This design was run with modified .lib files in place of the original ASAP7 PDK's. Gate delays, capacitances and power were changed (see the excerpt below), so these are not the results of the original ASAP7. The PDK's .lef, .gds and wire RC files are unchanged.

`src/rtl/fetch_unit_if.sv`:
```
// fetch_unit_if: instruction-memory request/acknowledge port.
interface fetch_unit_if;
  logic        req;
  logic [31:0] addr;
  logic [31:0] rdata;
  logic        ack;
  modport master (output req, addr, input rdata, ack);
  modport slave  (input req, addr, output rdata, ack);
endinterface

```
`src/rtl/fetch_unit.sv`:
```
// fetch_unit: PC register, instruction fetch over req/ack, and next-PC commit from branch/jump controls.
module fetch_unit #(
  parameter logic [31:0] RESET_PC = 32'h0000_0000
) (
  input  logic               clk,
  input  logic               rst,
  fetch_unit_if.master       imem,
  input  logic               stall_i,
  input  logic               branch_eq_i,
  input  logic               branch_ne_i,
  input  logic               jump_i,
  input  logic               zero_i,
  output logic [31:0]        pc_o,
  output logic [31:0]        pc_plus4_o,
  output logic [31:0]        instr_o,
  output logic [5:0]         op_o,
  output logic               exec_o
);
  typedef enum logic [1:0] {IDLE, FETCH, EXEC} state_t;
  state_t      state_q;
  logic [31:0] pc_q, instr_q, pc_d, pc_plus4, br_tgt, j_tgt;
  logic        taken;
  assign pc_plus4 = pc_q + 32'd4;
  assign br_tgt   = pc_plus4 + {{14{instr_q[15]}}, instr_q[15:0], 2'b00};
  assign j_tgt    = {pc_plus4[31:28], instr_q[25:0], 2'b00};
  assign taken    = (branch_eq_i & zero_i) | (branch_ne_i & ~zero_i);
  assign pc_d     = jump_i ? j_tgt : taken ? br_tgt : pc_plus4;
  always_ff @(posedge clk or posedge rst) begin
    if (rst) begin
      state_q <= IDLE;
      pc_q    <= {RESET_PC[31:2], 2'b00};
      instr_q <= '0;
    end else begin
      case (state_q)
        IDLE: state_q <= FETCH;
        FETCH: if (imem.ack) begin
          instr_q <= imem.rdata;
          state_q <= EXEC;
        end
        EXEC: if (!stall_i) begin
          pc_q    <= pc_d;
          state_q <= FETCH;
        end
        default: state_q <= IDLE;
      endcase
    end
  end
  assign imem.req   = state_q == FETCH;
  assign imem.addr  = pc_q;
  assign exec_o     = state_q == EXEC;
  assign pc_o       = pc_q;
  assign pc_plus4_o = pc_plus4;
  assign instr_o    = instr_q;
  assign op_o       = instr_q[31:26];
endmodule

```
`src/flat_wrapper.sv`:
```
// flat-port wrapper written by rule: the top's interface ports become plain ports
module fetch_unit_flat 
#(
  parameter logic [31:0] RESET_PC = 32'h0000_0000
)
  (clk, rst, stall_i, branch_eq_i, branch_ne_i, jump_i, zero_i, pc_o, pc_plus4_o, instr_o, op_o, exec_o, imem_req, imem_addr, imem_rdata, imem_ack);
  fetch_unit_if imem_i ();
  input  logic clk;
  input  logic rst;
  input  logic stall_i;
  input  logic branch_eq_i;
  input  logic branch_ne_i;
  input  logic jump_i;
  input  logic zero_i;
  output logic [31:0] pc_o;
  output logic [31:0] pc_plus4_o;
  output logic [31:0] instr_o;
  output logic [5:0] op_o;
  output logic exec_o;
  output wire logic [$bits(imem_i.req)-1:0] imem_req;
  output wire logic [$bits(imem_i.addr)-1:0] imem_addr;
  input wire logic [$bits(imem_i.rdata)-1:0] imem_rdata;
  input wire logic [$bits(imem_i.ack)-1:0] imem_ack;
  assign imem_req = imem_i.req;
  assign imem_addr = imem_i.addr;
  assign imem_i.rdata = imem_rdata;
  assign imem_i.ack = imem_ack;
  fetch_unit #(.RESET_PC(RESET_PC)) u_core (.clk(clk), .rst(rst), .imem(imem_i), .stall_i(stall_i), .branch_eq_i(branch_eq_i), .branch_ne_i(branch_ne_i), .jump_i(jump_i), .zero_i(zero_i), .pc_o(pc_o), .pc_plus4_o(pc_plus4_o), .instr_o(instr_o), .op_o(op_o), .exec_o(exec_o));
endmodule
```
`config.mk`:
```
export PLATFORM = asap7
export DESIGN_NAME = fetch_unit_flat
export DESIGN_NICKNAME = d
export VERILOG_FILES = /design/src/rtl/fetch_unit_if.sv /design/src/rtl/fetch_unit.sv /design/src/flat_wrapper.sv
export SDC_FILE = /design/constraint.sdc
export NUM_CORES = 1
export LEC_CHECK = 0
export ABC_AREA = 1
export BUFFER_PORTS_ARGS = -buffer_cell BUFx2_ASAP7_75t_R
export CAP_MARGIN = 20
export CORE_AREA = 1.5 1.5 16.7 20.6
export CORNER = TC
export CTS_BUF_LIST = BUFx8_ASAP7_75t_R
export CTS_CLUSTER_DIAMETER = 50
export CTS_CLUSTER_SIZE = 10
export DETAILED_ROUTE_END_ITERATION = 10
export DIE_AREA = 0 0 18.2 22.1
export PLACE_DENSITY = 0.6
export REMOVE_ABC_BUFFERS = 1
export SYNTH_ARGS = -nofsm -noshare
export SYNTH_HDL_FRONTEND = slang
export SYNTH_SLANG_ARGS = --single-unit
export TC_NLDM_LIB_FILES = /design/modified/asap7sc7p5t_AO_RVT_TT_nldm_211120.lib /design/modified/asap7sc7p5t_INVBUF_RVT_TT_nldm_220122.lib /design/modified/asap7sc7p5t_OA_RVT_TT_nldm_211120.lib /design/modified/asap7sc7p5t_SIMPLE_RVT_TT_nldm_211120.lib /design/modified/asap7sc7p5t_SEQ_RVT_TT_nldm_220123.lib
```
`constraint.sdc`:
```
# times in ps, capacitances in fF
create_clock -name clk -period 380 [get_ports clk]
set_input_delay 38 -clock clk [delete_from_list [all_inputs] [get_ports clk]]
set_output_delay 38 -clock clk [all_outputs]
set_load 2 [all_outputs]
```
`asap7_excerpts/config.mk`:
```
# Excerpt of asap7/config.mk
# A value set with ?= is a default, which the design's own settings replace.
export DONT_USE_CELLS          = *x1p*_ASAP7* *xp*_ASAP7*
export DONT_USE_CELLS          += SDF* ICG*
export PLACE_DENSITY ?= 0.60
export MIN_ROUTING_LAYER       ?= M2
export MIN_CLK_ROUTING_LAYER   ?= M4
export MAX_ROUTING_LAYER       ?= M7
```
`asap7_excerpts/tech.lef`:
```
# Excerpt of asap7/lef/asap7_tech_1x_201209.lef
LAYER M1
  TYPE ROUTING ;
  DIRECTION VERTICAL ;
  PITCH 0.036 ;
  WIDTH 0.018 ;
END M1
LAYER M2
  TYPE ROUTING ;
  DIRECTION HORIZONTAL ;
  WIDTH 0.018 ;
  PITCH 0.045 0.036 ;
END M2
LAYER M3
  TYPE ROUTING ;
  DIRECTION VERTICAL ;
  PITCH 0.036 ;
  WIDTH 0.018 ;
END M3
LAYER M4
  TYPE ROUTING ;
  DIRECTION HORIZONTAL ;
  PITCH 0.048 ;
  WIDTH 0.024 ;
END M4
LAYER M5
  TYPE ROUTING ;
  DIRECTION VERTICAL ;
  PITCH 0.048 ;
  WIDTH 0.024 ;
END M5
LAYER M6
  TYPE ROUTING ;
  DIRECTION HORIZONTAL ;
  PITCH 0.064 ;
  WIDTH 0.032 ;
END M6
LAYER M7
  TYPE ROUTING ;
  DIRECTION VERTICAL ;
  PITCH 0.064 ;
  WIDTH 0.032 ;
  TYPE ROUTING ;
  DIRECTION VERTICAL ;
END M7
# Excerpt of asap7/lef/asap7sc7p5t_28_R_1x_220121a.lef
SITE asap7sc7p5t
  CLASS CORE ;
  SIZE 0.054 BY 0.270 ;
END asap7sc7p5t
```
`asap7_excerpts/setRC.tcl`:
```
# Excerpt of asap7/setRC.tcl
# kohm/um and fF/um, for estimates until the routed wires are extracted.
set_layer_rc -layer M2 -resistance 4.62311E-02 -capacitance 1.84542E-01
set_layer_rc -layer M3 -resistance 3.63251E-02 -capacitance 1.53955E-01
set_layer_rc -layer M4 -resistance 2.03083E-02 -capacitance 1.89434E-01
set_layer_rc -layer M5 -resistance 1.93005E-02 -capacitance 1.71593E-01
set_layer_rc -layer M6 -resistance 1.18619E-02 -capacitance 1.76146E-01
set_layer_rc -layer M7 -resistance 1.25311E-02 -capacitance 1.47030E-01
set_wire_rc -signal -resistance 3.23151E-02 -capacitance 1.73323E-01
set_wire_rc -clock -resistance 5.13971E-02 -capacitance 1.44549E-01
```
`asap7_excerpts/modified/cells.lib`:
```
/* modified .lib: these are not the original PDK's values */
/* An excerpt, not the whole library; the values are the modified ones that the flow read. Cells:
   for some kinds of gate, the type with the most instances after synthesis of the first run. It
   also covers part of the worst setup path after synthesis of the first run. Delay tables are given
   for some arcs of that path, cut to the rows and columns near its slews and loads. Where several
   tables fit an arc's edges, the slowest sets its delay; tables that set no delay on this path are
   left out. Further tables are examples, with their first few index points only. All files have the
   units and conditions of the first. Everything else is left out. */
/* /design/modified/asap7sc7p5t_AO_RVT_TT_nldm_211120.lib (modified) */
library (asap7sc7p5t_AO_RVT_TT_nldm_211120) {
  delay_model : table_lookup;
  capacitive_load_unit (1,ff);
  leakage_power_unit : "1pW";
  time_unit : "1ps";
  voltage_unit : "1V";
  nom_voltage : 0.7;
  lu_table_template (delay_template_7x7_x1) {
    variable_1 : input_net_transition;
    variable_2 : total_output_net_capacitance;
  }
  cell (AO21x1_ASAP7_75t_R) {
    area : 0.08748;
    leakage_power () {
      value : 219.613;
    }
    pin (Y) {
      direction : output;
      function : "(A1 * A2) + (B)";
      timing () {
        related_pin : "A1";
        timing_sense : positive_unate;
        timing_type : combinational;
        cell_rise (delay_template_7x7_x1) {
          index_1 ("5, 10, 20");
          index_2 ("0.72, 1.44, 2.88");
          values ( \
            "15.1456, 18.1183, 23.5201", \
            "16.152, 19.1233, 24.52", \
            "18.0006, 20.975, 26.3828" \
          );
        }
      }
    }
    pin (A1) {
      direction : input;
      capacitance : 0.628308;
      rise_capacitance : 0.628308;
      fall_capacitance : 0.618651;
    }
    pin (A2) {
      direction : input;
      capacitance : 0.644123;
      rise_capacitance : 0.644123;
      fall_capacitance : 0.643659;
    }
    pin (B) {
      direction : input;
      capacitance : 0.644933;
      rise_capacitance : 0.637896;
      fall_capacitance : 0.644933;
    }
  }
}
/* /design/modified/asap7sc7p5t_INVBUF_RVT_TT_nldm_220122.lib (modified) */
library (asap7sc7p5t_INVBUF_RVT_TT_nldm_211120) {
  lu_table_template (delay_template_7x7_x1) {
    variable_1 : input_net_transition;
    variable_2 : total_output_net_capacitance;
  }
  cell (BUFx2_ASAP7_75t_R) {
    area : 0.0729;
    leakage_power () {
      value : 167.804;
    }
    pin (Y) {
      direction : output;
      function : "A";
      timing () {
        related_pin : "A";
        timing_sense : positive_unate;
        timing_type : combinational;
        cell_rise (delay_template_7x7_x1) {
          index_1 ("5, 10");
          index_2 ("1.44, 2.88, 5.76");
          values ( \
            "10.6262, 12.7067, 16.4557", \
            "11.7417, 13.7784, 17.5962" \
          );
        }
      }
    }
    pin (A) {
      direction : input;
      capacitance : 0.796076;
      rise_capacitance : 0.796076;
      fall_capacitance : 0.796003;
    }
  }
  cell (INVx1_ASAP7_75t_R) {
    area : 0.04374;
    leakage_power () {
      value : 83.3888;
    }
    pin (Y) {
      direction : output;
      function : "!A";
      timing () {
        related_pin : "A";
        timing_sense : negative_unate;
        timing_type : combinational;
        cell_fall (delay_template_7x7_x1) {
          index_1 ("10, 20, 40");
          index_2 ("1.44, 2.88");
          values ( \
            "7.6197, 11.1276", \
            "10.0307, 13.8013", \
            "13.367, 18.4374" \
          );
        }
      }
    }
    pin (A) {
      direction : input;
      capacitance : 0.867899;
      rise_capacitance : 0.867899;
      fall_capacitance : 0.867506;
    }
  }
}
/* /design/modified/asap7sc7p5t_OA_RVT_TT_nldm_211120.lib (modified) */
library (asap7sc7p5t_OA_RVT_TT_nldm_211120) {
  lu_table_template (delay_template_7x7_x1) {
    variable_1 : input_net_transition;
    variable_2 : total_output_net_capacitance;
  }
  cell (OAI21x1_ASAP7_75t_R) {
    area : 0.11664;
    leakage_power () {
      value : 266.161;
    }
    pin (Y) {
      direction : output;
      function : "(!A1 * !A2) + (!B)";
      timing () {
        related_pin : "A1";
        timing_sense : negative_unate;
        timing_type : combinational;
        cell_rise (delay_template_7x7_x1) {
          index_1 ("5, 10");
          index_2 ("0.72, 1.44");
          values ( \
            "11.4681, 14.6314", \
            "13.1519, 16.347" \
          );
        }
      }
    }
    pin (A1) {
      direction : input;
      capacitance : 1.33488;
      rise_capacitance : 1.33488;
      fall_capacitance : 1.31646;
    }
    pin (A2) {
      direction : input;
      capacitance : 1.143;
      rise_capacitance : 1.143;
      fall_capacitance : 1.14291;
    }
    pin (B) {
      direction : input;
      capacitance : 1.50083;
      rise_capacitance : 1.49826;
      fall_capacitance : 1.50083;
    }
  }
}
/* /design/modified/asap7sc7p5t_SIMPLE_RVT_TT_nldm_211120.lib (modified) */
library (asap7sc7p5t_SIMPLE_RVT_TT_nldm_211120) {
  lu_table_template (delay_template_7x7_x1) {
    variable_1 : input_net_transition;
    variable_2 : total_output_net_capacitance;
  }
  power_lut_template (power_template_7x7_x1) {
    variable_1 : input_transition_time;
    variable_2 : total_output_net_capacitance;
  }
  cell (AND3x1_ASAP7_75t_R) {
    area : 0.08748;
    leakage_power () {
      value : 231.748;
    }
    pin (Y) {
      direction : output;
      function : "(A * B * C)";
      timing () {
        related_pin : "A";
        timing_sense : positive_unate;
        timing_type : combinational;
        cell_rise (delay_template_7x7_x1) {
          index_1 ("5, 10, 20");
          index_2 ("0.72, 1.44, 2.88");
          values ( \
            "14.4561, 16.9525, 21.2218", \
            "15.3113, 17.8389, 22.0592", \
            "17.203, 19.6579, 23.9197" \
          );
        }
      }
    }
    pin (A) {
      direction : input;
      capacitance : 0.636935;
      rise_capacitance : 0.63623;
      fall_capacitance : 0.636935;
    }
    pin (B) {
      direction : input;
      capacitance : 0.597256;
      rise_capacitance : 0.597256;
      fall_capacitance : 0.584389;
    }
    pin (C) {
      direction : input;
      capacitance : 0.596473;
      rise_capacitance : 0.596473;
      fall_capacitance : 0.582419;
    }
  }
  cell (FAx1_ASAP7_75t_R) {
    area : 0.20412;
    leakage_power () {
      value : 538.96;
    }
    pin (CON) {
      direction : output;
      function : "(!A * !B) + (!A * !CI) + (!B * !CI)";
      timing () {
        related_pin : "CI";
        timing_sense : negative_unate;
        timing_type : combinational;
        when : "(A * !B)";
        cell_fall (delay_template_7x7_x1) {
          index_1 ("40, 80, 160");
          index_2 ("0.72, 1.44, 2.88, 5.76");
          values ( \
            "24.1972, 29.3821, 37.7822, 54.3656", \
            "31.6073, 38.3609, 49.5531, 67.896", \
            "40.9078, 50.1666, 64.9299, 89.8079" \
          );
        }
      }
    }
    pin (SN) {
      direction : output;
      function : "(A * B * !CI) + (A * !B * CI) + (!A * B * CI) + (!A * !B * !CI)";
    }
    pin (A) {
      direction : input;
      capacitance : 2.2837;
      rise_capacitance : 2.27911;
      fall_capacitance : 2.2837;
    }
    pin (B) {
      direction : input;
      capacitance : 2.49589;
      rise_capacitance : 2.49483;
      fall_capacitance : 2.49589;
    }
    pin (CI) {
      direction : input;
      capacitance : 1.86807;
      rise_capacitance : 1.86538;
      fall_capacitance : 1.86807;
    }
  }
  cell (NAND2x1_ASAP7_75t_R) {
    area : 0.08748;
    leakage_power () {
      value : 209.842;
    }
    pin (Y) {
      direction : output;
      function : "(!A) + (!B)";
      timing () {
        related_pin : "A";
        timing_sense : negative_unate;
        timing_type : combinational;
        cell_rise (delay_template_7x7_x1) {
          index_1 ("5, 10, 20");
          index_2 ("0.72, 1.44, 2.88");
          values ( \
            "8.50922, 10.9399, 15.6807", \
            "9.91585, 12.4263, 17.1513", \
            "12.9156, 15.3787, 20.1622" \
          );
        }
      }
    }
    pin (A) {
      direction : input;
      capacitance : 1.45557;
      rise_capacitance : 1.45557;
      fall_capacitance : 1.40234;
    }
    pin (B) {
      direction : input;
      capacitance : 1.45579;
      rise_capacitance : 1.4536;
      fall_capacitance : 1.45579;
    }
  }
  cell (NOR2x1_ASAP7_75t_R) {
    area : 0.08748;
    leakage_power () {
      value : 177.256;
    }
    pin (Y) {
      direction : output;
      function : "(!A * !B)";
      timing () {
        related_pin : "B";
        timing_sense : negative_unate;
        timing_type : combinational;
        cell_fall (delay_template_7x7_x1) {
          index_1 ("5, 10, 20, 40");
          index_2 ("0.72, 1.44, 2.88, 5.76");
          values ( \
            "4.61123, 6.15902, 9.11766, 14.9276", \
            "5.61775, 7.15585, 10.1958, 15.9828", \
            "7.2429, 9.19714, 12.3175, 18.1654", \
            "9.47255, 12.1361, 16.2467, 22.5642" \
          );
        }
      }
      internal_power () {
        related_pin : "B";
        rise_power (power_template_7x7_x1) {
          index_1 ("5, 10");
          index_2 ("0.72, 1.44, 2.88");
          values ( \
            "0.218958, 0.223249, 0.226332", \
            "0.212016, 0.218619, 0.220451" \
          );
        }
      }
    }
    pin (A) {
      direction : input;
      capacitance : 1.11151;
      rise_capacitance : 1.06975;
      fall_capacitance : 1.11151;
    }
    pin (B) {
      direction : input;
      capacitance : 1.12907;
      rise_capacitance : 1.12907;
      fall_capacitance : 1.12633;
    }
  }
  cell (NOR3x1_ASAP7_75t_R) {
    area : 0.16038;
    pin (Y) {
      direction : output;
      function : "(!A * !B * !C)";
      timing () {
        related_pin : "A";
        timing_sense : negative_unate;
        timing_type : combinational;
        cell_fall (delay_template_7x7_x1) {
          index_1 ("10, 20");
          index_2 ("0.72, 1.44, 2.88");
          values ( \
            "6.3514, 7.89192, 10.9444", \
            "8.10433, 9.99087, 13.0847" \
          );
        }
      }
    }
    pin (A) {
      direction : input;
      capacitance : 1.46058;
      rise_capacitance : 1.46058;
      fall_capacitance : 1.45716;
    }
    pin (B) {
      direction : input;
      capacitance : 1.41881;
      rise_capacitance : 1.36194;
      fall_capacitance : 1.41881;
    }
    pin (C) {
      direction : input;
      capacitance : 1.37107;
      rise_capacitance : 1.30819;
      fall_capacitance : 1.37107;
    }
  }
  cell (OR2x2_ASAP7_75t_R) {
    area : 0.08748;
    leakage_power () {
      value : 186.231;
    }
    pin (Y) {
      direction : output;
      function : "(A) + (B)";
      timing () {
        related_pin : "B";
        timing_sense : positive_unate;
        timing_type : combinational;
        cell_rise (delay_template_7x7_x1) {
          index_1 ("5, 10");
          index_2 ("1.44, 2.88");
          values ( \
            "11.8028, 14.0448", \
            "12.9241, 15.2055" \
          );
        }
      }
    }
    pin (A) {
      direction : input;
      capacitance : 0.597926;
      rise_capacitance : 0.58464;
      fall_capacitance : 0.597926;
    }
    pin (B) {
      direction : input;
      capacitance : 0.614502;
      rise_capacitance : 0.614502;
      fall_capacitance : 0.61308;
    }
  }
  cell (TIEHIx1_ASAP7_75t_R) {
    area : 0.04374;
    leakage_power () {
      value : 1.92903;
    }
    pin (H) {
      direction : output;
      function : "1";
    }
  }
  cell (XOR2x2_ASAP7_75t_R) {
    area : 0.16038;
    leakage_power () {
      value : 603.023;
    }
    pin (Y) {
      direction : output;
      function : "(A * !B) + (!A * B)";
      timing () {
        related_pin : "A";
        timing_sense : negative_unate;
        timing_type : combinational;
        when : "B";
        cell_rise (delay_template_7x7_x1) {
          index_1 ("40, 80");
          index_2 ("2.88, 5.76, 11.52");
          values ( \
            "28.5432, 32.5825, 39.9588", \
            "33.1693, 37.2014, 44.5689" \
          );
        }
      }
      internal_power () {
        related_pin : "B";
        when : "!A";
        rise_power (power_template_7x7_x1) {
          index_1 ("5, 10");
          index_2 ("1.44, 2.88");
          values ( \
            "0.126758, 0.130722", \
            "0.124964, 0.129147" \
          );
        }
      }
    }
    pin (A) {
      direction : input;
      capacitance : 0.920837;
      rise_capacitance : 0.839147;
      fall_capacitance : 0.920837;
    }
    pin (B) {
      direction : input;
      capacitance : 0.972031;
      rise_capacitance : 0.972031;
      fall_capacitance : 0.964337;
    }
  }
}
/* /design/modified/asap7sc7p5t_SEQ_RVT_TT_nldm_220123.lib (modified) */
library (asap7sc7p5t_SEQ_RVT_TT_nldm_220123) {
  lu_table_template (delay_template_7x7) {
    variable_1 : input_net_transition;
    variable_2 : total_output_net_capacitance;
  }
  power_lut_template (passive_power_template_7x1) {
    variable_1 : input_transition_time;
  }
  cell (DFFASRHQNx1_ASAP7_75t_R) {
    area : 0.37908;
    leakage_power () {
      value : 415.519;
    }
    pin (QN) {
      direction : output;
      function : "IQN";
      timing () {
        related_pin : "CLK";
        timing_sense : non_unate;
        timing_type : rising_edge;
        cell_fall (delay_template_7x7) {
          index_1 ("5, 10");
          index_2 ("2.88, 5.76, 11.52, 23.04");
          values ( \
            "69.2326, 83.0647, 105.328, 145.268", \
            "71.0138, 84.8457, 107.114, 147.05" \
          );
        }
      }
    }
    pin (CLK) {
      direction : input;
      capacitance : 0.481415;
      rise_capacitance : 0.481415;
      fall_capacitance : 0.47954;
      internal_power () {
        when : "(!D * !RESETN * !SETN * !QN)";
        rise_power (passive_power_template_7x1) {
          index_1 ("5, 10, 20");
          values ( \
            "0.261674, 0.258826, 0.254043" \
          );
        }
      }
    }
    pin (D) {
      direction : input;
      capacitance : 0.584146;
      rise_capacitance : 0.584146;
      fall_capacitance : 0.581105;
    }
    pin (RESETN) {
      direction : input;
      capacitance : 0.769382;
      rise_capacitance : 0.769382;
      fall_capacitance : 0.766817;
    }
    pin (SETN) {
      direction : input;
      capacitance : 1.12263;
      rise_capacitance : 1.12033;
      fall_capacitance : 1.12263;
    }
    ff (IQN,IQNN) {
      clear : "!SETN";
      clocked_on : "CLK";
      next_state : "!D";
      preset : "!RESETN";
    }
  }
}
```
Results with the modified .lib:
==> After elaboration in Yosys (flattened, before gate mapping) <==
Index checks and enable logic that the tools add are counted.
W data, S select, Z words.
{ "classes": {"n_eq_ne": 4, "n_reduce_logical": 4, "add_sub_neg": 2, "n_mux": 5, "bitwise": 5} }
{ "ops": {"columns": ["operator", "n"], "rows": [
  ["$mux W32", 2],
  ["$add A32 B3 Y32 const B", 1],
  ["$add A32 B32 Y32", 1],
  ["$pmux W2 S3", 1],
  ["$reduce_and A2 Y1", 3],
  ["$mux W2", 2],
  ["$and A1 B1 Y1", 2],
  ["$eq A2 B1 Y1 const B", 1],
  ["$eq A2 B2 Y1 const B", 1],
  ["$logic_not A2 Y1", 1],
  ["$ne A2 B1 Y1 const B", 1],
  ["$ne A2 B2 Y1 const B", 1],
  ["$not A1 Y1", 2],
  ["$or A1 B1 Y1", 1]
]} }
{ "word_totals": {"wordCells": 23, "out_inout_bits": 136, "regBits": 66, "input_bits": 40} }

==> Logic depth before layout (Yosys ltp) <==
Gate-level depths: netlist of the first run.
{ "depth": {"depth_word": 5, "mapped_depth": 20, "mapped_depth_nobuf": 20} }

==> Worst setup path before layout of the first run <==
OpenSTA, ideal clock, no wires.
{ "synth_timing": {"path_kind": "register to register", "startpoint": "reg u_core.pc_q[2] (netlist: u_core.imem.addr[2])", "endpoint": "reg u_core.pc_q[31] (netlist: u_core.imem.addr[31])", "t_required_ps": 361.3, "synth_period_minus_slack_ps": 373.8, "setup_time_ps": 18.7, "n_path_buf": 0, "slack_ps": 6.2, "stages_incl_launch_ff": 19, "arrival_ps": 355.1, "path_cell_list": "DFFASRHQNx1 -> XOR2x2 -> INVx1 -> FAx1 -> FAx1 -> NOR3x1 -> NOR2x1 -> NOR2x1 -> NOR2x1 -> NOR3x1 -> NOR2x1 -> NOR2x1 -> NOR2x1 -> NOR2x1 -> NOR2x1 -> NOR2x1 -> NOR3x1 -> NOR2x1 -> OR2x2"} }
{ "synth_between": {"elab_chain_cells": 4} }
{ "synth_rtl": {"columns": ["item", "line", "text"], "rows": [
  ["from (decl)", "fetch_unit.sv:21", "logic [31:0] pc_q, instr_q, pc_d, pc_plus4, br_tgt, j_tgt;"],
  ["from (signal assigned)", "fetch_unit.sv:31", "pc_q <= {RESET_PC[31:2], 2'b00};"],
  ["from (signal assigned)", "fetch_unit.sv:41", "pc_q <= pc_d;"],
  ["$add A32 B3 Y32", "fetch_unit.sv:23", "assign pc_plus4 = pc_q + 32'd4;"],
  ["via pc_plus4_o[3]", "flat_wrapper.sv:16", "output logic [31:0] pc_plus4_o;"],
  ["$add A32 B32 Y32", "fetch_unit.sv:24", "assign br_tgt = pc_plus4 + {{14{instr_q[15]}}, instr_q[15:0], 2'b00};"],
  ["$mux W32 (2 in series)", "fetch_unit.sv:27", "assign pc_d = jump_i ? j_tgt : taken ? br_tgt : pc_plus4;"]
]} }
The timed path passes the listed nets, and every way through them passes these cells.
A chain may end at the register's enable or synchronous reset.

==> Worst setup path after layout of the first run <==
{ "layout_timing": {"startpoint": "reg u_core.pc_q[2] (netlist: u_core.imem.addr[2])", "endpoint": "reg u_core.pc_q[31] (netlist: u_core.imem.addr[31])"} }
{ "layout_between": {"elab_chain_cells": 4} }
{ "layout_rtl": {"columns": ["item", "line"], "rows": [
  ["$add A32 B3 Y32 *", "fetch_unit.sv:23"],
  ["$add A32 B32 Y32", "fetch_unit.sv:24"],
  ["$mux W32", "fetch_unit.sv:27"],
  ["$mux W32 *", "fetch_unit.sv:27"]
]} }
Mark *: on every way between the ends. The rest lies on a longest branch, timed or not.

==> Use of the excerpt's cells after synthesis of the first run <==
{ "synth_cells_by_type": {"columns": ["cell", "n", "total_area_um2"], "rows": [
  ["NOR2x1", 166, 14.522],
  ["INVx1", 128, 5.599],
  ["BUFx2", 66, 4.811],
  ["AO21x1", 65, 5.686],
  ["DFFASRHQNx1", 64, 24.261],
  ["XOR2x2", 63, 10.104],
  ["AND3x1", 54, 4.724],
  ["NAND2x1", 38, 3.324],
  ["NOR3x1", 25, 4.010],
  ["OR2x2", 19, 1.662],
  ["OAI21x1", 18, 2.100],
  ["FAx1", 2, 0.408],
  ["TIEHIx1", 1, 0.044],
  ["types not in the excerpt (23)", 152, 17.540],
  ["all cells", 861, 98.794]
]} }

==> Cell delays on the worst setup path before layout of the first run <==
OpenSTA, ideal clock, no wires.
{ "synth_launch": {"path_kind": "register to register", "launch_clk_at_ps": 0.0} }
{ "synth_arcs": {"columns": ["cell", "arc", "edge_in_out", "in_slew_ps", "fanout", "load_cap_fF", "arc_delay_ps"], "rows": [
  ["DFFASRHQNx1", "CLK to QN", "rise to fall", 0.0, 6, 8.79, 93.0],
  ["XOR2x2", "A to Y", "fall to rise", 77.3, 3, 3.51, 33.7],
  ["INVx1", "A to Y", "rise to fall", 14.1, 1, 2.28, 10.7],
  ["FAx1", "A to CON", "fall to rise", 13.7, 2, 2.73, 37.7],
  ["FAx1", "CI to CON", "rise to fall", 68.6, 2, 2.38, 42.6],
  ["NOR3x1", "B to Y", "fall to rise", 52.6, 1, 1.07, 13.4],
  ["NOR2x1", "A to Y", "rise to fall", 14.8, 2, 2.05, 10.3],
  ["NOR2x1", "B to Y", "fall to rise", 12.5, 2, 2.20, 10.2],
  ["NOR2x1", "A to Y", "rise to fall", 14.9, 2, 2.58, 11.4],
  ["NOR3x1", "A to Y", "fall to rise", 14.6, 2, 2.00, 10.6],
  ["NOR2x1", "B to Y", "rise to fall", 16.0, 3, 2.88, 11.5],
  ["NOR2x1", "B to Y", "fall to rise", 15.3, 1, 1.13, 8.0],
  ["NOR2x1", "B to Y", "rise to fall", 10.0, 3, 2.87, 10.2],
  ["NOR2x1", "B to Y", "fall to rise", 15.3, 2, 2.59, 11.7],
  ["NOR2x1", "B to Y", "rise to fall", 17.1, 1, 1.13, 7.8],
  ["NOR2x1", "B to Y", "fall to rise", 8.3, 1, 1.46, 7.6],
  ["NOR3x1", "A to Y", "rise to fall", 10.7, 1, 1.13, 7.4],
  ["NOR2x1", "B to Y", "fall to rise", 13.1, 1, 0.61, 6.2],
  ["OR2x2", "B to Y", "rise to rise", 7.2, 1, 0.58, 11.0]
]} }
{ "synth_capture": {"arrival_ps": 355.1, "t_required_ps": 361.3, "slack_ps": 6.2} }

Results with the modified .lib:
==> results of run 1 <==
area by class of cell:
cell class,instances,share of cell area [%]
inverter,132,5.016
multi-input combinational,597,54.74
clock inverter,6,0.2502
timing repair buffer,182,11.55
clock buffer,10,1.501
tie,70,2.627
sequential,64,20.82
tap,140,3.503
synth_stat cells, types with 17 or more instances:
library cell  count  area (um2)
NOR2x1          166       14.52
INVx1           128       5.599
BUFx2            66       4.811
AO21x1           65       5.686
DFFASRHQNx1      64       24.26
XOR2x2           63       10.10
AND3x1           54       4.724
AND2x2           40       3.499
NAND2x1          38       3.324
NOR3x1           25       4.010
AOI21x1          21       2.449
OR2x2            19       1.662
OAI21x1          18       2.100
OA21x2           17       1.735
cell families (layout without fill, tap and decap cells):
family,count (synthesis),after routing
AO/OA/AOI/OAI,149,149
XOR/XNOR,74,74
adder cells (fa/ha/maj),3,3
buffers and inverters,198,330
flip-flops,64,64
other,2,70
AND/OR/NAND/NOR,371,371
power breakdown:
part	leakage [nW]	internal (mW)	switching (mW)	total [mW]
clock	3.27	0.0595	0.0902	0.150
sequential	15.7	0.329	0.0990	0.428
combinational	131	0.633	1.29	1.92
placed cells by master (no fill, tap or decap), drive strengths merged, types with 25 or more instances in the layout:
cell	count
NOR3	25
BUF	192
AND3	56
AO21	65
DFFASRHQN	64
AND2	47
TIEHI	64
NAND2	39
XOR2	65
NOR2	174
INV	138
worst max-delay path, stage by stage (launching register included):
cell	delay [ps]
DFFASRHQNx1	58
BUFx3	19
XOR2x2	24
INVx1	10
FAx1	40
FAx1	45
NOR3x1	14
NOR2x1	10
NOR2x1	11
NOR2x1	12
NOR3x1	12
NOR2x1	12
NOR2x1	8
NOR2x1	12
NOR2x1	13
NOR2x1	9
NOR2x1	8
NOR3x1	8
NOR2x1	7
OR2x2	11
metrics by stage:
step,setup TNS [ps],setup slack (ps),instance area [um2]
2_1_floorplan,-139.5,-17.96,96.96
3_3_place_gp,0,21.57,114.5
3_5_place_dp,0,17.86,114.5
4_1_cts,0,15.97,116.6
5_1_grt,0,0.4060,116.6
6_report,0,17.07,116.6
per-layer routing:
metal | share of wire [%] | routed length [um]
M2 | 35 | 1008
M7 | 0 | 0
M5 | 3.3 | 95
M4 | 8.2 | 237
M3 | 53 | 1531
M6 | 0 | 0
flip-flops by register name, summed over array words and instances (netlist names):
register,flops
u_core.imem.addr,30
u_core.instr_o,32
u_core.state_q,2
worst paths after layout:
| path | slack (ps) | to | start | cells after the start |
|---|---|---|---|---|
| min reg2reg | 67 | u_core.imem.addr[14] | u_core.imem.addr[14] | 2 |
| min in group asynchronous | 26 | u_core.instr_o[28] | rst | 2 |
| max | 17 | u_core.imem.addr[31] | u_core.imem.addr[2] | 19 |
| min | 22 | u_core.instr_o[23] | imem_rdata[23] | 3 |
| max in group asynchronous | 267 | u_core.imem.addr[15] | rst | 3 |
| max reg2reg | 17 | u_core.imem.addr[31] | u_core.imem.addr[2] | 19 |
==> out/summary.md, run 1 <==
### Routing
• **Remaining DRCs** 0
• **count of vias placed by the detailed router** 7,891
• **first-pass iteration count of the detailed router** 4
• **DRC violation total after the first TritonRoute iteration** 154
• **post-detailed-routing wire length** 2873 um
• **wire per inst** 2.392 um
• **vias per std cell** 6.570
• **remaining antenna violation count** 0

### CTS
• **root buffer cell** BUFx8
• **buffer depth of the longest clock path** 2
• **CTS tree** built
• **number of hold buffers added after CTS** 0
• **clock-pin slew of the registers on the worst-case setup and hold paths** 11 ps
• **post-cts sizing count** 0
• **number of buffers inserted to repair setup after CTS** 0
• **clock net sink count** 64
• **clock buffer count from CTS** 9
• **worst-skew pair later-pin latency** 36 ps
• **number of H-tree levels** 3

### GRT
• **overall fraction of global-route tracks in use** 8.604%
• **vias in the first global route** 7,262
• **pin count of the biggest net entering global routing** 40
• **wire length of the first global-routing pass** 4221 um
• **global routing M2 resource utilization** 17.51%
• **Congestion Overflow GR** 0
• **most used routing layer in global routing** M3
• **global routing M3 resource utilization** 19.15%
• **M4 track demand over resource** 2.658%

### STA
• **relative max-transition margin** 42.89%
• **max frequency** 2755 MHz
• **RSZ-0062 raised after global routing** false
• **Final Critical Period** 362.9 ps
• **number of hold violations in the final report** 0
• **period utilization** 95.51%
• **worst hold margin** 21.96 ps
• **Slew Limit Fails** 0
• **Setup-failing EPs final** 0
• **Final Skew** 2.625 ps
• **actual slew at the worst max-slew pin** 182.8 ps

### Setup path
• **CP Capture Type** register
• **CP Max Fanout** 6
• **Req. time, crit path** 398 ps
• **category of the worst setup path launch point** register
• **Worst Path Arrival** 381 ps
• **Crit Path Category** reg -> reg

### Floorplanning
• **Initial Util** 34.45%
• **Boundary Pins** 176
• **x dimension of the die** 18.20 um
• **area of the core** 286.8 um2
• **area enclosed by the die boundary** 402.2 um2
• **row cnt** 70
• **die height** 22.10 um

### Placement
• **global placement routability congestion** 0.5751
• **buffers added on ports** 169
• **Detailed Place HPWL** 2344 um
• **Post-Place Cells** 1,185

### Pwr
• **largest voltage drop on the vdd net** 3.950 mV
• **leakage power** 149.9 nW
• **post-layout total power** 2.498 mW
• **Pwr per Cell Area** 21,440 nW/um2

### Cells and area
• **area of the multi-input gates** 63.80 um2
• **nets@finish** 1,098
• **post-synthesis to final-layout area growth** 17.98%
• **share of layout cells above drive strength 1** 34.68%
• **area of all sequential standard cells** 24.26 um2
• **post-route insts no fill** 1,201
• **fill cell instance count of the final layout** 1,606
• **final core utilization** 40.64%
• **Diodes inserted** 0

### Synthesis
• **synthesized-area fraction occupied by xor and xnor cells** 12.04%
• **average footprint of a synthesized cell** 0.1147 um2
• **Mapped Area** 98.79 um2
• **async set-or-reset flop fraction in the synthesized netlist** 100.0%
• **post-synth cell types** 36
• **register bit count reported by yosys** 64
• **post-synthesis adder-cell area fraction** 0.5460%
• **top_reg_cell synth** DFFASRHQNx1
• **dominant combinational cell family by area after synthesis** simple AND/OR/NAND/NOR gates
• **synthesized instance count** 861
• **Simple-Gate Fraction of Synth Area** 35.85%
• **compound-gate portion of the synthesized area** 16.15%
• **fraction of the yosys area taken by sequential cells** 24.56%
• **warnings from Yosys** 1

### Flow run
• **Max Cap Violations** 0

### Outcome
• **status** finished clean

### Min path
• **Hold Path Class** in -> reg

Power figures use the tool's default switching activity.
==> run 2, diff against run 1 <==
CORE_AREA = 1.5 1.5 17 20.3   (was 1.5 1.5 16.7 20.6)
DIE_AREA = 0 0 18.5 21.8   (was 0 0 18.2 22.1)
PLACE_DENSITY = 0.59   (was 0.6)
Results with the modified .lib:
==> out/summary.md, run 2 (synthesized netlist as in run 1, its figures left out) <==
### Outcome
• **status** finished clean

### Setup path
• **CP Capture Type** register
• **reg2reg path depth** 16, -3
• **flop2flop setup slack** 17 ps, about the same
• **reg-to-reg critical path startpoint** u_core.imem.addr[2]
• **category of the worst setup path launch point** register
• **Slowest-stage cell, CP** DFFASRHQNx1
• **Req. time, crit path** 397 ps, about the same
• **critical path's largest stage delay** 58 ps, about the same
• **cell-by-cell listing of the critical path** BUFx3, XOR2x2, INVx1, FAx1, FAx1, NOR3x1, NOR2x1, NOR2x1, NOR2x1, NOR2x1, NOR2x1, NOR2x1, OR3x1, XOR2x2, NAND2x1, AO21x1
• **R2R Path End** u_core.imem.addr[21]
• **critical path's most frequent cell** NOR2x1
• **Crit Path Category** reg -> reg
• **Worst Path Arrival** 380 ps, about the same
• **CP Max Fanout** 6, unchanged

### Min path
• **Hold Path Class** in -> reg
• **launch instance of the worst min-delay path** imem_rdata[18]
• **sink of the worst hold path** u_core.instr_o[18]
• **hold depth** 3, unchanged

### CTS
• **root buffer cell** BUFx8
• **number of H-tree levels** 3, unchanged
• **post-cts sizing count** 0, unchanged
• **CTS tree** built
• **clock-pin slew of the registers on the worst-case setup and hold paths** 11 ps, about the same
• **clock buffer count from CTS** 9, unchanged
• **number of buffers inserted to repair setup after CTS** 0, unchanged
• **buffer depth of the longest clock path** 2, unchanged
• **worst-skew pair later-pin latency** 36 ps, about the same
• **number of hold buffers added after CTS** 0, unchanged
• **clock net sink count** 64, unchanged

### Floorplanning
• **Initial Util** 34.34%, -0.11 points
• **die height** 21.80 um, -1.4%
• **x dimension of the die** 18.50 um, +1.6%
• **area of the core** 287.7 um2, +0.33%
• **row cnt** 69, -1.4%
• **Boundary Pins** 176, unchanged
• **area enclosed by the die boundary** 403.3 um2, +0.27%

### GRT
• **overall fraction of global-route tracks in use** 8.267%, -0.34 points
• **Congestion Overflow GR** 0, unchanged
• **wire length of the first global-routing pass** 4159 um, -1.5%
• **pin count of the biggest net entering global routing** 65, +63%
• **vias in the first global route** 7,292, +0.41%

### STA
• **Final Skew** 3.079 ps, +0.4544 ps
• **actual slew at the worst max-slew pin** 262.8 ps, +80.06 ps
• **number of hold violations in the final report** 0, unchanged
• **relative max-transition margin** 17.87%, -25 points
• **Slew Limit Fails** 0, unchanged
• **period utilization** 95.40%, -0.11 points
• **Setup-failing EPs final** 0, unchanged
• **final worst slack** 17.48 ps, +0.4083 ps
• **worst hold margin** 21.57 ps, -0.3856 ps
• **RSZ-0062 raised after global routing** false
• **max frequency** 2758 MHz, +0.11%
• **Final Critical Period** 362.5 ps, -0.4083 ps

### Routing
• **Detail Route M3 WL** 1466 um, -4.2%
• **wire per inst** 2.324 um, -2.9%
• **routed length on M2** 1005 um, -0.30%
• **remaining antenna violation count** 0, unchanged
• **post-detailed-routing wire length** 2791 um, -2.9%
• **first-pass iteration count of the detailed router** 3, -1
• **Remaining DRCs** 0, unchanged
• **count of vias placed by the detailed router** 7,851, -0.51%
• **routed wire length on M4** 223 um, -5.9%
• **DRC violation total after the first TritonRoute iteration** 180, +17%
• **vias per std cell** 6.537, -0.51%

### Cells and area
• **post-route insts no fill** 1,201, unchanged
• **most frequent cells in the layout** 169 x BUFx2, 166 x NOR2x1, 129 x INVx1
• **share of layout cells above drive strength 1** 35.00%, +0.31 points
• **area of all sequential standard cells** 24.26 um2, unchanged
• **Diodes inserted** 0, unchanged
• **nets@finish** 1,100, +0.18%
• **area of the multi-input gates** 63.80 um2, unchanged
• **most frequent standard cell in the layout excluding fill and tap cells** BUFx2
• **post-synthesis to final-layout area growth** 18.14%
• **max reg flops** 32, unchanged
• **fill cell instance count of the final layout** 1,549, -3.5%

### Pwr
• **leakage power** 150.3 nW, +0.27%
• **largest voltage drop on the vdd net** 3.994 mV, +1.1%
• **Pwr per Cell Area** 21,320 nW/um2, -0.52%

### Placement
• **global placement routability congestion** 0.5818, +1.2%
• **post-placement worst setup slack** 13.85 ps, -4.013 ps
• **Post-Place Cells** 1,185, unchanged
• **buffers added on ports** 169, unchanged
• **Detailed Place HPWL** 2276 um, -2.9%

### Flow run
• **Max Cap Violations** 0, unchanged

## run 2: power breakdown
group          internal (mW)  switching, mW
combinational          0.634           1.28
sequential             0.329         0.0967
clock                 0.0601         0.0909
total                   1.02           1.47
## run 2: worst max-delay path: cells and delay by family, from the launching register on
kind	cells	cell delay [ps]
AOI/OAI and AO/OA	1	17
adders and majority gates	2	81
DFF	1	58
buffers and inverters	2	30
and+or+nand+nor	9	116
xor gates and xnor gates	2	38
## run 2: per-layer routing
layer	track usage [%]	part of all wire [%]	vias to the layer above
M6	0	0	2
M7	0	0	-
M4	2.541	8.0	111
M3	18.10	53	413
M1	-	-	2994
M2	16.96	36	4329
M5	2.259	3.4	2
## run 2: through the flow
stage | utilization [%] | power (mW) | TNS [ps] | instance area [um2]
global route | 40.56 | 2.605 | 0 | 116.7
floorplan | - | 1.946 | -139.5 | 96.96
finish | 40.56 | 2.489 | 0 | 116.7
global placement | 39.84 | 2.347 | 0 | 114.6
CTS | 40.56 | 2.506 | 0 | 116.7
detailed placement | 39.84 | 2.347 | 0 | 114.6
## run 2: worst max-delay path by stage
stage | start | to | slack (ps) | cells past startpoint
after detailed placement | u_core.imem.addr[2] | u_core.imem.addr[25] | 14 | 18
after global placement | u_core.imem.addr[2] | u_core.imem.addr[31] | 19 | 19
final | u_core.imem.addr[2] | u_core.imem.addr[21] | 17 | 16
after floorplan | u_core.instr_o[15] | u_core.imem.addr[28] | -18 | 11
after CTS | u_core.imem.addr[2] | u_core.imem.addr[31] | 12 | 19
after global routing | u_core.imem.addr[2] | u_core.imem.addr[31] | 0.5 | 19
## run 2: cell type report
type,count,area share (%)
Timing Repair Buffer,184,11.68
Inverter,132,5.009
Tap cell,138,3.448
Multi-Input combinational cell,597,54.67
Clock inverter,6,0.2873
Sequential cell,64,20.79
Clock buffer,10,1.499
Tie cell,70,2.623
==> run 3, diff against run 2 <==
RECOVER_POWER = 25   (was not set)
Results with the modified .lib:
==> out/summary.md, run 3 (synthesized netlist as in run 1, its figures left out) <==
### Placement
• **global placement routability congestion** 0.5818, unchanged
• **Detailed Place HPWL** 2276 um, unchanged
• **placed inst area** 114.6 um2, unchanged
• **Post-Place Cells** 1,185, unchanged
• **buffers added on ports** 169, unchanged

### Routing
• **remaining antenna violation count** 0, unchanged
• **vias per std cell** 6.537, unchanged
• **DRC violation total after the first TritonRoute iteration** 180, unchanged
• **first-pass iteration count of the detailed router** 3, unchanged
• **count of vias placed by the detailed router** 7,851, unchanged
• **wire per inst** 2.324 um, unchanged
• **Remaining DRCs** 0, unchanged
• **routed wire length on M4** 223 um, unchanged
• **routed length on M2** 1005 um, unchanged
• **Detail Route M3 WL** 1466 um, unchanged
• **post-detailed-routing wire length** 2791 um, unchanged

### CTS
• **number of H-tree levels** 3, unchanged
• **worst-skew pair later-pin latency** 36 ps, about the same
• **root buffer cell** BUFx8
• **clock buffer count from CTS** 9, unchanged
• **clock net sink count** 64, unchanged
• **clock-pin slew of the registers on the worst-case setup and hold paths** 11 ps, about the same
• **buffer depth of the longest clock path** 2, unchanged
• **CTS tree** built

### Floorplanning
• **area of the core** 287.7 um2, unchanged
• **Boundary Pins** 176, unchanged
• **x dimension of the die** 18.50 um, unchanged
• **Initial Util** 34.34%, unchanged
• **die height** 21.80 um, unchanged
• **row cnt** 69, unchanged
• **area enclosed by the die boundary** 403.3 um2, unchanged

### Setup path
• **R2R Path End** u_core.imem.addr[21]
• **reg2reg path depth** 16, unchanged
• **CP Capture Type** register
• **CP Max Fanout** 6, unchanged
• **category of the worst setup path launch point** register
• **Crit Path Category** reg -> reg
• **flop2flop setup slack** 17 ps, about the same
• **Worst Path Arrival** 380 ps, about the same
• **Req. time, crit path** 397 ps, about the same
• **reg-to-reg critical path startpoint** u_core.imem.addr[2]

### GRT
• **vias in the first global route** 7,292, unchanged
• **Congestion Overflow GR** 0, unchanged
• **overall fraction of global-route tracks in use** 8.267%, unchanged
• **wire length of the first global-routing pass** 4159 um, unchanged
• **pin count of the biggest net entering global routing** 65, unchanged

### Cells and area
• **fill cell instance count of the final layout** 1,550, +0.065%
• **post-route insts no fill** 1,201, unchanged
• **nets@finish** 1,100, unchanged
• **post-synthesis to final-layout area growth** 18.12%, about the same
• **Diodes inserted** 0, unchanged
• **most frequent cells in the layout** 169 x BUFx2, 166 x NOR2x1, 130 x INVx1
• **post-route cell area** 116.7 um2, about the same
• **share of layout cells above drive strength 1** 34.90%, -0.094 points
• **most frequent standard cell in the layout excluding fill and tap cells** BUFx2
• **max reg flops** 32, unchanged

### STA
• **number of hold violations in the final report** 0, unchanged
• **worst hold margin** 21.57 ps, unchanged
• **period utilization** 95.40%, unchanged
• **Setup-failing EPs final** 0, unchanged
• **Final Critical Period** 362.5 ps, unchanged
• **actual slew at the worst max-slew pin** 472.0 ps, +209.2 ps
• **RSZ-0062 raised after global routing** false
• **sum of negative setup slack** 0 ps, unchanged
• **Slew Limit Fails** 65, +65
• **Final Skew** 3.079 ps, unchanged
• **max frequency** 2758 MHz, unchanged
• **relative max-transition margin** -47.51%, -65 points

### Pwr
• **portion of total power attributed to sequential cells** 17.1%, about the same
• **largest voltage drop on the vdd net** 3.994 mV, about the same
• **internal portion of total power** 1.024 mW, about the same
• **power share of the combinational group** 76.8%, about the same
• **Pwr per Cell Area** 21,330 nW/um2, about the same
• **net switching power** 1.465 mW, about the same
• **leakage power** 150.2 nW, about the same
• **switching portion of total power** 58.86%, about the same
• **portion of total power attributed to the clock network** 6.1%, about the same

### Flow run
• **Max Cap Violations** 1, +1

### Outcome
• **failing checks** max-capacitance violations, max-slew violations
• **status** finished, violations left

### Min path
• **hold depth** 3, unchanged
• **Hold Path Class** in -> reg
• **sink of the worst hold path** u_core.instr_o[18]
• **launch instance of the worst min-delay path** imem_rdata[18]

==> run 3: final cells by class <==
class                      count  area, um2  area share, %
timing repair buffer         184      13.63          11.68
tie                           70      3.062          2.624
clock inverter                 6     0.3353         0.2874
multi-input combinational    597      63.80          54.67
clock buffer                  10      1.750          1.499
inverter                     132      5.832          4.998
sequential                    64      24.26          20.79
tap                          138      4.024          3.448
==> run 3: worst max-delay path by stage <==
stage                                    from                   end  slack (ps)
final                     u_core.imem.addr[2]  u_core.imem.addr[21]          17
after global routing      u_core.imem.addr[2]  u_core.imem.addr[31]         0.5
after CTS                 u_core.imem.addr[2]  u_core.imem.addr[31]          12
after detailed placement  u_core.imem.addr[2]  u_core.imem.addr[25]          14
after global placement    u_core.imem.addr[2]  u_core.imem.addr[31]          19
after floorplan            u_core.instr_o[15]  u_core.imem.addr[28]         -18
==> run 3: per-layer routing <==
metal  vias up  track usage [%]  part of all wire, %
M1        2994                -                    -
M2        4329            16.96                   36
M3         413            18.10                   53
M4         111            2.541                  8.0
M5           2            2.259                  3.4
M6           2                0                    0
M7           -                0                    0
==> run 3: through the flow <==
step | setup WS (ps) | total power [mW] | utilization, %
finish | 17.48 | 2.489 | 40.56
global placement | 18.54 | 2.347 | 39.84
detailed placement | 13.85 | 2.347 | 39.84
CTS | 12.08 | 2.506 | 40.56
global route | 0.5376 | 2.606 | 40.56
floorplan | -17.96 | 1.946 | -
==> run 3: what timing repair did <==
action	4_1_cts	5_1_grt
setup buffers	0	0
endpoints found under the setup margin	0	1
resized for setup	0	0
hold buffers	0	0
==> run 3: power groups by stage <==
stage	clock, mW	sequential (mW)	combinational (mW)
4_1_cts	0.154	0.427	1.92
6_report	0.151	0.426	1.91
5_1_grt	0.162	0.433	2.01
2_1_floorplan	0	0.447	1.50
3_5_place_dp	0	0.430	1.92
3_3_place_gp	0	0.429	1.92
==> run 3: critical path: stages (launching register included) <==
cell and delay [ps]:
DFFASRHQNx1 58, BUFx3 19, XOR2x2 20, INVx1 10, FAx1 32, FAx1 49
NOR3x1 18, NOR2x1 12, NOR2x1 10, NOR2x1 11, NOR2x1 8, NOR2x1 18
NOR2x1 9, OR3x1 21, XOR2x2 18, NAND2x1 9, AO21x1 17
